`src/rtl/usart_tx_sched.sv`:
```
// usart_tx_sched: programs the i8251 USART after reset, then shares its transmitter between two
// byte requesters, polling TxRDY before every data write. Optional macro: USART_TX_SCHED_FIXED_PRIO_EN.
module usart_tx_sched #(
  parameter logic [7:0] MODE_WORD  = 8'h4E,
  parameter logic [7:0] CMD_WORD   = 8'h15,
  parameter int         STROBE_LEN = 2
) (
  input  logic       clk,
  input  logic       reset,
  output logic       cs_n,
  output logic       wr_n,
  output logic       rd_n,
  output logic       cd,
  output logic [7:0] dout,
  input  logic [7:0] din,
  input  logic       req0_valid,
  input  logic [7:0] req0_data,
  output logic       req0_ready,
  input  logic       req1_valid,
  input  logic [7:0] req1_data,
  output logic       req1_ready,
  output logic       init_done,
  output logic       busy
);

  // state | meaning: INIT program USART | IDLE wait for request | ARB grant+latch | POLL status read | WRITE data write
  localparam logic [2:0] ST_INIT  = 3'd0;
  localparam logic [2:0] ST_IDLE  = 3'd1;
  localparam logic [2:0] ST_ARB   = 3'd2;
  localparam logic [2:0] ST_POLL  = 3'd3;
  localparam logic [2:0] ST_WRITE = 3'd4;

  localparam logic [4:0] SLOT_LAST = 5'(STROBE_LEN + 2);

  logic [2:0] state_q, state_d;
  logic [4:0] cnt_q, cnt_d;
  logic       act_q, act_d;
  logic [2:0] init_idx_q, init_idx_d;
  logic       init_done_q, init_done_d;
  logic       txrdy_q, txrdy_d;
  logic       grant_q, grant_d;
  logic [7:0] byte_q, byte_d;

  logic       grant_sel;
  logic       slot_on;
  logic       gap;
  logic       strobe;
  logic [7:0] init_word;
  logic       unused_din;

  assign unused_din = ^din[7:1];

`ifdef USART_TX_SCHED_FIXED_PRIO_EN
  assign grant_sel = !req0_valid;
`else
  logic last_q, last_d;

  // last_q names the requester served most recently; the other one wins a contention
  assign grant_sel = !(req0_valid && (!req1_valid || last_q));
  assign last_d    = (state_q == ST_WRITE && gap) ? grant_q : last_q;

  always_ff @(posedge clk) begin
    if (reset) last_q <= 1'b1;
    else       last_q <= last_d;
  end
`endif

  // cnt_q counts down through a slot: SLOT_LAST = SETUP, 1 = HOLD, 0 = GAP, strobe in between
  assign slot_on = act_q && (cnt_q != 5'd0);
  assign gap     = act_q && (cnt_q == 5'd0);
  assign strobe  = slot_on && (cnt_q != 5'd1) && (cnt_q != SLOT_LAST);

  always_comb begin
    case (init_idx_q)
      3'd3:    init_word = 8'h40;
      3'd4:    init_word = MODE_WORD;
      3'd5:    init_word = CMD_WORD;
      default: init_word = 8'h00;
    endcase
  end

  assign cs_n       = !slot_on;
  assign rd_n       = !(strobe && state_q == ST_POLL);
  assign wr_n       = !(strobe && state_q != ST_POLL);
  assign cd         = act_q && (state_q != ST_WRITE);
  assign dout       = (act_q && state_q == ST_INIT)  ? init_word :
                      (act_q && state_q == ST_WRITE) ? byte_q    : 8'h00;
  assign busy       = slot_on || (state_q == ST_ARB);
  assign req0_ready = gap && (state_q == ST_WRITE) && !grant_q;
  assign req1_ready = gap && (state_q == ST_WRITE) &&  grant_q;
  assign init_done  = init_done_q;

  always_comb begin
    state_d     = state_q;
    cnt_d       = cnt_q;
    act_d       = act_q;
    init_idx_d  = init_idx_q;
    init_done_d = init_done_q;
    txrdy_d     = txrdy_q;
    grant_d     = grant_q;
    byte_d      = byte_q;

    if (slot_on) cnt_d = cnt_q - 5'd1;
    if (state_q == ST_POLL && act_q && cnt_q == 5'd2) txrdy_d = din[0];

    case (state_q)
      ST_INIT: begin
        if (!act_q) begin
          act_d = 1'b1;
          cnt_d = SLOT_LAST;
        end else if (gap) begin
          if (init_idx_q == 3'd5) begin
            state_d     = ST_IDLE;
            act_d       = 1'b0;
            init_done_d = 1'b1;
          end else begin
            init_idx_d = init_idx_q + 3'd1;
            cnt_d      = SLOT_LAST;
          end
        end
      end
      ST_IDLE: begin
        if (req0_valid || req1_valid) state_d = ST_ARB;
      end
      ST_ARB: begin
        if (req0_valid || req1_valid) begin
          grant_d = grant_sel;
          byte_d  = grant_sel ? req1_data : req0_data;
          state_d = ST_POLL;
          act_d   = 1'b1;
          cnt_d   = SLOT_LAST;
        end else begin
          state_d = ST_IDLE;
        end
      end
      ST_POLL: begin
        if (gap) begin
          state_d = txrdy_q ? ST_WRITE : ST_POLL;
          cnt_d   = SLOT_LAST;
        end
      end
      ST_WRITE: begin
        if (gap) begin
          state_d = ST_IDLE;
          act_d   = 1'b0;
        end
      end
      default: begin
        state_d = ST_INIT;
        act_d   = 1'b0;
      end
    endcase
  end

  always_ff @(posedge clk) begin
    if (reset) begin
      state_q     <= ST_INIT;
      cnt_q       <= 5'd0;
      act_q       <= 1'b0;
      init_idx_q  <= 3'd0;
      init_done_q <= 1'b0;
      txrdy_q     <= 1'b0;
      grant_q     <= 1'b0;
      byte_q      <= 8'h00;
    end else begin
      state_q     <= state_d;
      cnt_q       <= cnt_d;
      act_q       <= act_d;
      init_idx_q  <= init_idx_d;
      init_done_q <= init_done_d;
      txrdy_q     <= txrdy_d;
      grant_q     <= grant_d;
      byte_q      <= byte_d;
    end
  end

endmodule

```
`config.mk`:
```
export PLATFORM = ihp-sg13g2
export DESIGN_NAME = usart_tx_sched
export DESIGN_NICKNAME = d
export VERILOG_FILES = /design/src/rtl/usart_tx_sched.sv
export SDC_FILE = /design/constraint.sdc
export NUM_CORES = 1
export LEC_CHECK = 0
export ABC_AREA = 1
export BUFFER_PORTS_ARGS = -buffer_cell sg13g2_buf_4
export CAP_MARGIN = 20
export CORE_MARGIN = 35
export CORE_UTILIZATION = 53
export DETAILED_ROUTE_END_ITERATION = 10
export PLACE_DENSITY = 0.88
export SYNTH_ARGS = -nofsm -noshare
export SYNTH_HDL_FRONTEND = slang
export SYNTH_SLANG_ARGS = --single-unit
```
`constraint.sdc`:
```
create_clock -name clk -period 1.2 [get_ports clk]
set_input_delay 0.06 -clock clk [delete_from_list [all_inputs] [get_ports clk]]
set_output_delay 0.06 -clock clk [all_outputs]
set_load 0.05 [all_outputs]
```
==> impl_metrics.ini, run 1 <==
[pwr]
vdd_drop_max_uv = 3360
power.switching_w = 0.000308
cellInternalPower_w = 0.00135
p_comb_share_pct = 13.6
powerDensity_mw_per_mm2 = 447
p_seq_share_pct = 66.7
p_total_w = 0.00165
total_leakage_power_nw = 76.5
swShare_pct = 18.6
pwr-share-clk_pct = 19.8

[routing]
drt-initial-drc-count = 131
routed_wl_mm = 6.54
vias = 1582
antenna_left = 0
metal3WireLength_mm = 2.66
viasPerCell = 5.40
drt-wirelength-per-cell_um = 22.3
route.detailed.drc = 0
wl_metal2_mm = 3.58
dr_wl_metal4_um = 304
first_pass_iters = 4

[synthesis]
postSynthAreaPerCell_um2 = 12.9
synth.distinct_cells = 23
ys_seq_area_share_pct = 44.4
yosys_warnings = 1
ys_ff_latch = 24
synth_area_mm2 = 0.00265
synthCells = 205

[cts]
cts_root_buffer = buf_4
cts_made_buffers = 5
clockBufferDepth = 2
cts_tree = built
ctsHtreeMaxLevel = 2
cts_sinks = 24
clkTransAtPathRegs_ps = 50
clock_latency_ps = 190

[worst_setup_path]
crit_required_ps = 1270
critPathCapture = init_idx_q[2]$_SDFFE_PP0P_
regToRegEndpoint = init_idx_q[2]$_SDFFE_PP0P_
reg2reg_setup_slack_ps = 20
startpoint_type = flop
critPathCaptureType = flop
path_class = flop to flop
reg2reg_from = cnt_q[2]$_SDFF_PP0_
setup.worst_path.start = cnt_q[2]$_SDFF_PP0_
r2r_cells = 8
critPathArrivalTime_ps = 1250
worstPathMaxFanout = 4

[floorplanning]
n_tap_cell = 0
pin_count = 44
dieHeight_um = 141
die_w_um = 141
rows = 17
core_mm2 = 0.00453
dieArea_mm2 = 0.0198
initial_utilization_pct = 58.4

[timing]
grt_setup_unrepaired = yes
maxSlewHeadroom_pct = 91.0
fin_crit_sh_pct = 98.6
finalMaxSlewViolations = 0
drv_fanout = 0
setup_viol = 0
hold_slack_ps = 24.8
period_needed_ps = 1180
max_freq_mhz = 845
tightest_slew_ps = 226
hold_viol = 0
finClkSkew_ps = 9.30

[placement]
dp_hpwl_mm = 5.17
portBuffers = 36
dp_cells = 277
place_congestion = 0.518

[final_layout]
regArea_mm2 = 0.00118
layout-drive-gt1-share_pct = 25.9
synthToLayoutAreaGrowth_pct = 39.7
fillers = 205
multi_input_area_mm2 = 0.00130
layout.cells.non_filler = 293
nets = 323
diodes = 0
fin_util_pct = 81.6

[hold_path]
min_from = reset
hold_path.class = primary input to flop

[global_route]
grt_max_degree = 9
grt-ovfl-total = 0
antenna_found_initial = 0
first_global_vias = 1517
grt_usage_pct = 4.19
grt_pass1_wl_mm = 9.25

[status]
outcome = completed

[run]
drv_cap = 0
[cell usage after synthesis]
master    count  share of area (%)
nand2_1      21                5.8
a221oi_1      1               0.55
nor2b_1      11                3.8
o21ai_1      28                9.6
a22oi_1       1               0.41
nand2b_1      3                1.0
buf_2         1               0.34
inv_1        32                6.6
nor2_1       26                7.1
buf_1         4                1.1
a21oi_1      17                5.8
and2_1        8                2.7
nor2_2        3                1.2
nand2_2       3                1.2
a21o_1        1               0.48
nand3_1       8                2.7
nor3_1        7                2.4
nand4_1       2               0.82
inv_2         1               0.27
xnor2_1       1               0.55
nor4_2        1               0.82
tiehi         1               0.27
dfrbpq_1     24                 44
[through the flow]
stage | cell area [µm²] | setup slack, ps | setup TNS, ps
6_report | 3700 | 17.2 | 0
5_1_grt | 3700 | -60.5 | -588
4_1_cts | 3550 | 25.2 | 0
3_5_place_dp | 3430 | -4.59 | -4.59
3_3_place_gp | 3430 | 55.5 | 0
2_1_floorplan | 2820 | -40.1 | -80.3
[worst min-delay path by stage]
stage	slack [ps]	depth (start not counted)	end
2_1_floorplan	200	2	txrdy_q$_SDFFE_PP0P_
3_3_place_gp	230	2	act_q$_SDFFE_PP0P_
3_5_place_dp	230	2	act_q$_SDFFE_PP0P_
4_1_cts	20	2	act_q$_SDFFE_PP0P_
5_1_grt	20	2	act_q$_SDFFE_PP0P_
6_report	20	2	act_q$_SDFFE_PP0P_
[layout by cell type (no fill, tap or decap), drive strengths merged, types with 8 or more instances in the layout]
cell type,synthesis,routed
inv,33,33
buf,5,70
a21oi,17,17
o21ai,28,28
tiehi,1,24
dfrbpq,24,24
nor2b,11,11
and2,8,8
nand2,24,24
nor2,29,29
nand3,8,8
[repair_timing]
item                       in CTS  in global routing
pin swaps                       2                 12
hold buffers                    0                  0
gates resized for setup        10                 18
setup buffers                   1                 10
setup endpoints to repair      13                 27
[cell families (layout without fill, tap and decap cells)]
logic type	Yosys count	in the layout	synth area share [%]
buf+inv	38	103	8.29
flops	24	24	44.4
xor+xnor	1	1	0.548
compound gates	48	48	16.8
other cells	1	24	0.274
simple gates	93	93	29.7
[metal layers]
metal	track usage, %	vias up	part of all wire, %
Metal4	0	0	4.6
Metal2	10.6	692	55
Metal1	-	829	-
Metal3	6.61	61	41
Metal5	0	-	0
[area by class of cell]
| cell class | count | share of cell area (%) |
|---|---|---|
| multi-input combinational | 142 | 35.1 |
| sequential | 24 | 32.0 |
| timing repair buffer | 65 | 21.1 |
| inverter | 33 | 5.15 |
| tie | 24 | 4.71 |
| clock buffer | 5 | 1.96 |
[power groups by stage]
stage / clock [W] / combinational, W / sequential, W
after floorplan: 0 / 0.000118 / 0.00111
after global placement: 0 / 0.000198 / 0.00111
after detailed placement: 0 / 0.000202 / 0.00111
after CTS: 0.000333 / 0.000207 / 0.00110
after global routing: 0.000357 / 0.000245 / 0.00110
final: 0.000327 / 0.000224 / 0.00110
[worst max-delay path: stages, from the launching register on]
cell      delay, ps
dfrbpq_1        220
nor2_2           80
nand3_1         150
inv_2            80
nand2_2          80
nor4_2          200
nand2_2         100
o21ai_1         110
a21oi_1          50
[flip-flops by register name (all words and copies together), names as in the netlist]
name,count
byte_q,8
cnt_q,5
init_idx_q,3
state_q,3
act_q,1
grant_q,1
init_done,1
last_q,1
txrdy_q,1
(Power assumes the default switching activity.)
==> run 2: changes to the inputs <==
--- a/config.mk
+++ b/config.mk
@@ -9,9 +9,10 @@
 export BUFFER_PORTS_ARGS = -buffer_cell sg13g2_buf_4
 export CAP_MARGIN = 20
 export CORE_MARGIN = 35
-export CORE_UTILIZATION = 53
+export CORE_UTILIZATION = 55
+export CTS_BUF_LIST = sg13g2_buf_4
 export DETAILED_ROUTE_END_ITERATION = 10
-export PLACE_DENSITY = 0.88
+export PLACE_DENSITY = 0.9
 export SYNTH_ARGS = -nofsm -noshare
 export SYNTH_HDL_FRONTEND = slang
 export SYNTH_SLANG_ARGS = --single-unit
==> impl_metrics.ini, run 2 (synthesized netlist as in run 1, its figures left out) <==
[placement]
dp_cells = 279
place_congestion = 0.549
dp_hpwl_mm = 4.97
portBuffers = 36

[routing]
drt-initial-drc-count = 143
vias = 1613
antenna_left = 0
viasPerCell = 5.39
route.detailed.drc = 0
routed_wl_mm = 6.56
first_pass_iters = 4
drt-wirelength-per-cell_um = 21.9

[floorplanning]
dieHeight_um = 139
initial_utilization_pct = 59.6
dieArea_mm2 = 0.0194
pin_count = 44
n_tap_cell = 0
core_mm2 = 0.00444
die_w_um = 139
rows = 17

[final_layout]
largest_register_ff_count = 8
multi_input_area_mm2 = 0.00132
layout_common_cells = 37 x buf_4, 29 x buf_1, 28 x o21ai_1
regArea_mm2 = 0.00118
layout-drive-gt1-share_pct = 27.4
diodes = 0
largest-register = byte_q
final_common_cell = buf_4
largest_registers = byte_q: 8 flops, cnt_q: 5 flops
nets = 329
synthToLayoutAreaGrowth_pct = 42.7
layout.cells.non_filler = 299
fillers = 160

[pwr]
powerDensity_mw_per_mm2 = 437
total_leakage_power_nw = 72.3
p_total_w = 0.00165
vdd_drop_max_uv = 3430

[timing]
drv_fanout = 0
setup_viol = 0
period_needed_ps = 1150
max_freq_mhz = 867
maxSlewHeadroom_pct = 89.6
hold_viol = 0
grt_setup_unrepaired = yes
tns_ps = 0
finClkSkew_ps = 5.90
tightest_slew_ps = 260
fin_crit_sh_pct = 96.1
finalMaxSlewViolations = 0

[worst_setup_path]
cp_common_cell = nor2_2
crit_required_ps = 1250
startpoint_type = flop
worstPathMaxFanout = 3
cp.depth = 9
slowest_delay_ps = 190
crit_family = simple AND/OR/NAND/NOR gates
path_class = flop to flop
critPathArrivalTime_ps = 1200
critPathCaptureType = flop
crit_chain = nor2_2 > buf_1 > nand2_2 > nor2b_1 > nor2_2 > inv_1 > a21oi_1 > nand2b_1 > a221oi_1
r2r_cells = 9
slowest_stage = dfrbpq_2
worst-path-buf-inv = 2

[cts]
postCtsHoldBufs = 0
clkTransAtPathRegs_ps = 50
cts_tree = built
cts_sinks = 24
clock_latency_ps = 190
cts_made_buffers = 5
clockBufferDepth = 2
ctsHtreeMaxLevel = 2
cts_root_buffer = buf_4

[global_route]
grt_usage_pct = 4.29
grt_max_degree = 9
grt_pass1_wl_mm = 9.41
antenna_found_initial = 0
grt-ovfl-total = 0
first_global_vias = 1477

[status]
outcome = completed

[hold_path]
hold_path.class = primary input to flop
hold_depth = 2

[run]
drv_cap = 0
==> run 2: cell types whose count changed in the layout (fill, tap and decap cells not counted), sizes merged <==
cell / delta
buf: +6
==> run 2: final timing paths <==
kind,start,endpoint,slack (ps)
worst min register to register,init_done$_SDFFE_PP0P_,init_done$_SDFFE_PP0P_,290
worst max-delay path,state_q[0]$_SDFFE_PP0P_,cnt_q[3]$_SDFF_PP0_,50
worst min-delay path,reset,cnt_q[2]$_SDFF_PP0_,20
worst max register to register,state_q[0]$_SDFFE_PP0P_,cnt_q[3]$_SDFF_PP0_,50
==> run 2: metrics by stage <==
stage,hold WS (ps),setup WS (ps),utilization (%),cell area [µm²]
final,25.0,46.6,85.1,3780
after global routing,27.2,-68.8,85.1,3780
after CTS,23.0,2.95,80.9,3590
after detailed placement,232,65.3,77.8,3450
after global placement,229,104,77.8,3450
after floorplan,200,-40.1,-,2820
==> run 2: final cells by class <==
type	instances	area share [%]
Sequential cell	24	31.3
Timing Repair Buffer	71	22.2
Inverter	33	5.18
Clock buffer	5	1.92
Multi-Input combinational cell	142	34.8
Tie cell	24	4.61
==> run 2: layer usage <==
layer | GRT usage, % | routed length (µm)
Metal2 | 9.98 | 3070
Metal3 | 7.34 | 3020
Metal4 | 0.113 | 444
Metal5 | 0 | 24
==> run 2: where the power goes <==
part	internal (W)	total, W	switching [W]
sequential	0.00109	0.00111	0.0000115
combinational	0.0000997	0.000228	0.000128
clock	0.000154	0.000319	0.000166
==> run 2: what timing repair did <==
item                                    4_1_cts  5_1_grt
pin swaps                                     2       10
setup buffers                                 3       12
endpoints found under the setup margin        9       27
resized for setup                             9       27
==> run 3: changes to the inputs <==
--- a/config.mk
+++ b/config.mk
@@ -5,14 +5,14 @@
 export SDC_FILE = /design/constraint.sdc
 export NUM_CORES = 1
 export LEC_CHECK = 0
-export ABC_AREA = 1
+export ABC_AREA = 0
 export BUFFER_PORTS_ARGS = -buffer_cell sg13g2_buf_4
 export CAP_MARGIN = 20
 export CORE_MARGIN = 35
-export CORE_UTILIZATION = 55
+export CORE_UTILIZATION = 51
 export CTS_BUF_LIST = sg13g2_buf_4
 export DETAILED_ROUTE_END_ITERATION = 10
-export PLACE_DENSITY = 0.9
+export PLACE_DENSITY = 0.84
 export SYNTH_ARGS = -nofsm -noshare
 export SYNTH_HDL_FRONTEND = slang
 export SYNTH_SLANG_ARGS = --single-unit
==> impl_metrics.ini, run 3 <==
[cts]
clock_latency_ps = 200
postCtsHoldBufs = 0
cts_root_buffer = buf_4
clockBufferDepth = 2
cts_tree = built
cts_made_buffers = 5
clkTransAtPathRegs_ps = 50
ctsHtreeMaxLevel = 2
cts_sinks = 24

[routing]
routed_wl_mm = 6.39
antenna_left = 0
wl_metal2_mm = 3.65
first_pass_iters = 4
viasPerCell = 5.46
drt-wirelength-per-cell_um = 23.4
dr_wl_metal4_um = 237
drt-initial-drc-count = 111
route.detailed.drc = 0
highest_layer = Metal5
metal3WireLength_mm = 2.47
vias = 1491

[pwr]
powerDensity_mw_per_mm2 = 445
power.switching_w = 0.000297
p_total_w = 0.00164
p_comb_share_pct = 11.7
cellInternalPower_w = 0.00134
pwr-share-clk_pct = 21.2
swShare_pct = 18.1
p_seq_share_pct = 67.2
total_leakage_power_nw = 102
vdd_drop_max_uv = 4670

[final_layout]
regArea_mm2 = 0.00118
fillers = 262
diodes = 0
fin_util_pct = 73.4
nets = 300
final_common_cell = buf_4
design_area_mm2 = 0.00369
multi_input_area_mm2 = 0.00145
synthToLayoutAreaGrowth_pct = 32.1
largest_register_ff_count = 8
layout_common_cells = 41 x buf_4, 36 x nor2_1, 26 x buf_1
largest-register = byte_q
layout-drive-gt1-share_pct = 22.0
largest_registers = byte_q: 8 flops, cnt_q: 5 flops

[worst_setup_path]
worst-path-buf-inv = 1
cp.depth = 6
path_class = flop to flop
r2r_cells = 6
critPathCaptureType = flop
crit_family = simple AND/OR/NAND/NOR gates
reg2reg_setup_slack_ps = 50
crit_chain = or3_2 > nor2_2 > buf_1 > nand3_1 > o21ai_1 > a21oi_1
worstPathMaxFanout = 6
regToRegEndpoint = state_q[0]$_SDFFE_PP0P_
slowest_stage = or3_2
reg2reg_from = cnt_q[1]$_SDFF_PP0_
startpoint_type = flop
critPathArrivalTime_ps = 1220
slowest_delay_ps = 230
crit_required_ps = 1280

[global_route]
antenna_found_initial = 0
grt_pass1_wl_mm = 9.42
grt_usage_pct = 4.03
grt_max_degree = 9
grt-ovfl-total = 0
first_global_vias = 1485

[floorplanning]
core_mm2 = 0.00503
initial_utilization_pct = 55.6
n_tap_cell = 0
rows = 18
dieArea_mm2 = 0.0207
pin_count = 44
die_w_um = 144
dieHeight_um = 144

[synthesis]
ys_ff_latch = 24
synthFlopType = dfrbpq_1
synthCells = 189
ys_seq_area_share_pct = 42.1
synth_top_area_share_pct = 42.1
yosys_warnings = 1
synth_most_common_cell = nor2_1
synth_area_mm2 = 0.00279
synthTopCellsByArea = dfrbpq_1 42%, nor2_1 9.6%, mux2_1 6.5%
synth_common_cells = 37 x nor2_1, 24 x dfrbpq_1, 19 x nor3_1
synth_area_leader_cell = dfrbpq_1
postSynthAreaPerCell_um2 = 14.8
synth.distinct_cells = 32

[timing]
maxSlewHeadroom_pct = 90.6
period_needed_ps = 1150
finClkSkew_ps = 3.50
setup_viol = 0
finalMaxSlewViolations = 0
max_freq_mhz = 873
tightest_slew_ps = 236
fin_crit_sh_pct = 95.5
fin_ws_ps = 54.4
hold_viol = 0
drv_fanout = 0

[hold_path]
min_from = reset
hold_path.class = primary input to flop
worstHoldEndpoint = cnt_q[2]$_SDFF_PP0_
hold_depth = 2

[placement]
portBuffers = 36
dpl_cell_area_mm2 = 0.00349
dp_hpwl_mm = 5.09
pre_cts_slack_ps = 105
place_congestion = 0.491

[run]
drv_cap = 0

[status]
outcome = completed
[run 3: power by group through the flow]
| stage | clock [W] | combinational, W | sequential, W |
|---|---|---|---|
| floorplan | 0 | 0.000109 | 0.00111 |
| global placement | 0 | 0.000178 | 0.00112 |
| finish | 0.000348 | 0.000191 | 0.00110 |
| detailed placement | 0 | 0.000180 | 0.00112 |
| global route | 0.000385 | 0.000210 | 0.00110 |
| CTS | 0.000360 | 0.000181 | 0.00110 |
[run 3: worst max path at each step]
stage / startpoint / to / slack (ps)
final: cnt_q[1]$_SDFF_PP0_ / state_q[0]$_SDFFE_PP0P_ / 50
after global placement: state_q[0]$_SDFFE_PP0P_ / dout[1] / 140
after global routing: cnt_q[1]$_SDFF_PP0_ / req1_ready / -40
after CTS: state_q[2]$_SDFFE_PP0P_ / dout[3] / 5
after floorplan: cnt_q[1]$_SDFF_PP0_ / busy / -70
after detailed placement: state_q[1]$_SDFFE_PP0P_ / byte_q[1]$_SDFFE_PP0P_ / 110
[run 3: through the flow]
stage	setup TNS (ps)	hold WS, ps	cells
2_1_floorplan	-83.5	256	212
3_3_place_gp	0	221	254
3_5_place_dp	0	223	254
4_1_cts	0	4.91	263
5_1_grt	-84.4	2.82	273
6_report	0	13.5	273
[run 3: repair_timing]
| item | in CTS | in global routing |
|---|---|---|
| setup buffers | 1 | 10 |
| gates resized for setup | 3 | 7 |
| endpoints found under the setup margin | 7 | 9 |
| pin swaps | 1 | 2 |
[run 3: kinds of logic (layout without fill, tap and decap cells)]
group | count (synthesis) | after routing | share of synthesized area [%]
multiplexers | 10 | 10 | 6.49
AO/OA/AOI/OAI | 33 | 33 | 11.8
XOR/XNOR | 2 | 2 | 1.04
AND/OR/NAND/NOR | 99 | 99 | 31.6
other | 1 | 24 | 0.260
buffers and inverters | 20 | 81 | 6.75
flip-flops | 24 | 24 | 42.1
[run 3: area by class of cell]
cell class / count / area share, %
repair buffers: 65 / 20.4
multi-input cells: 144 / 39.2
inverters: 8 / 1.18
clock inverters: 3 / 0.442
flip-flops and latches: 24 / 32.1
clock buffers: 5 / 1.97
tie cells: 24 / 4.72
[run 3: per-layer routing]
| metal | up-vias | GRT usage (%) |
|---|---|---|
| Metal2 | 626 | 10.9 |
| Metal4 | 4 | 0 |
| Metal3 | 49 | 5.73 |
| Metal1 | 812 | - |
| Metal5 | - | 0 |
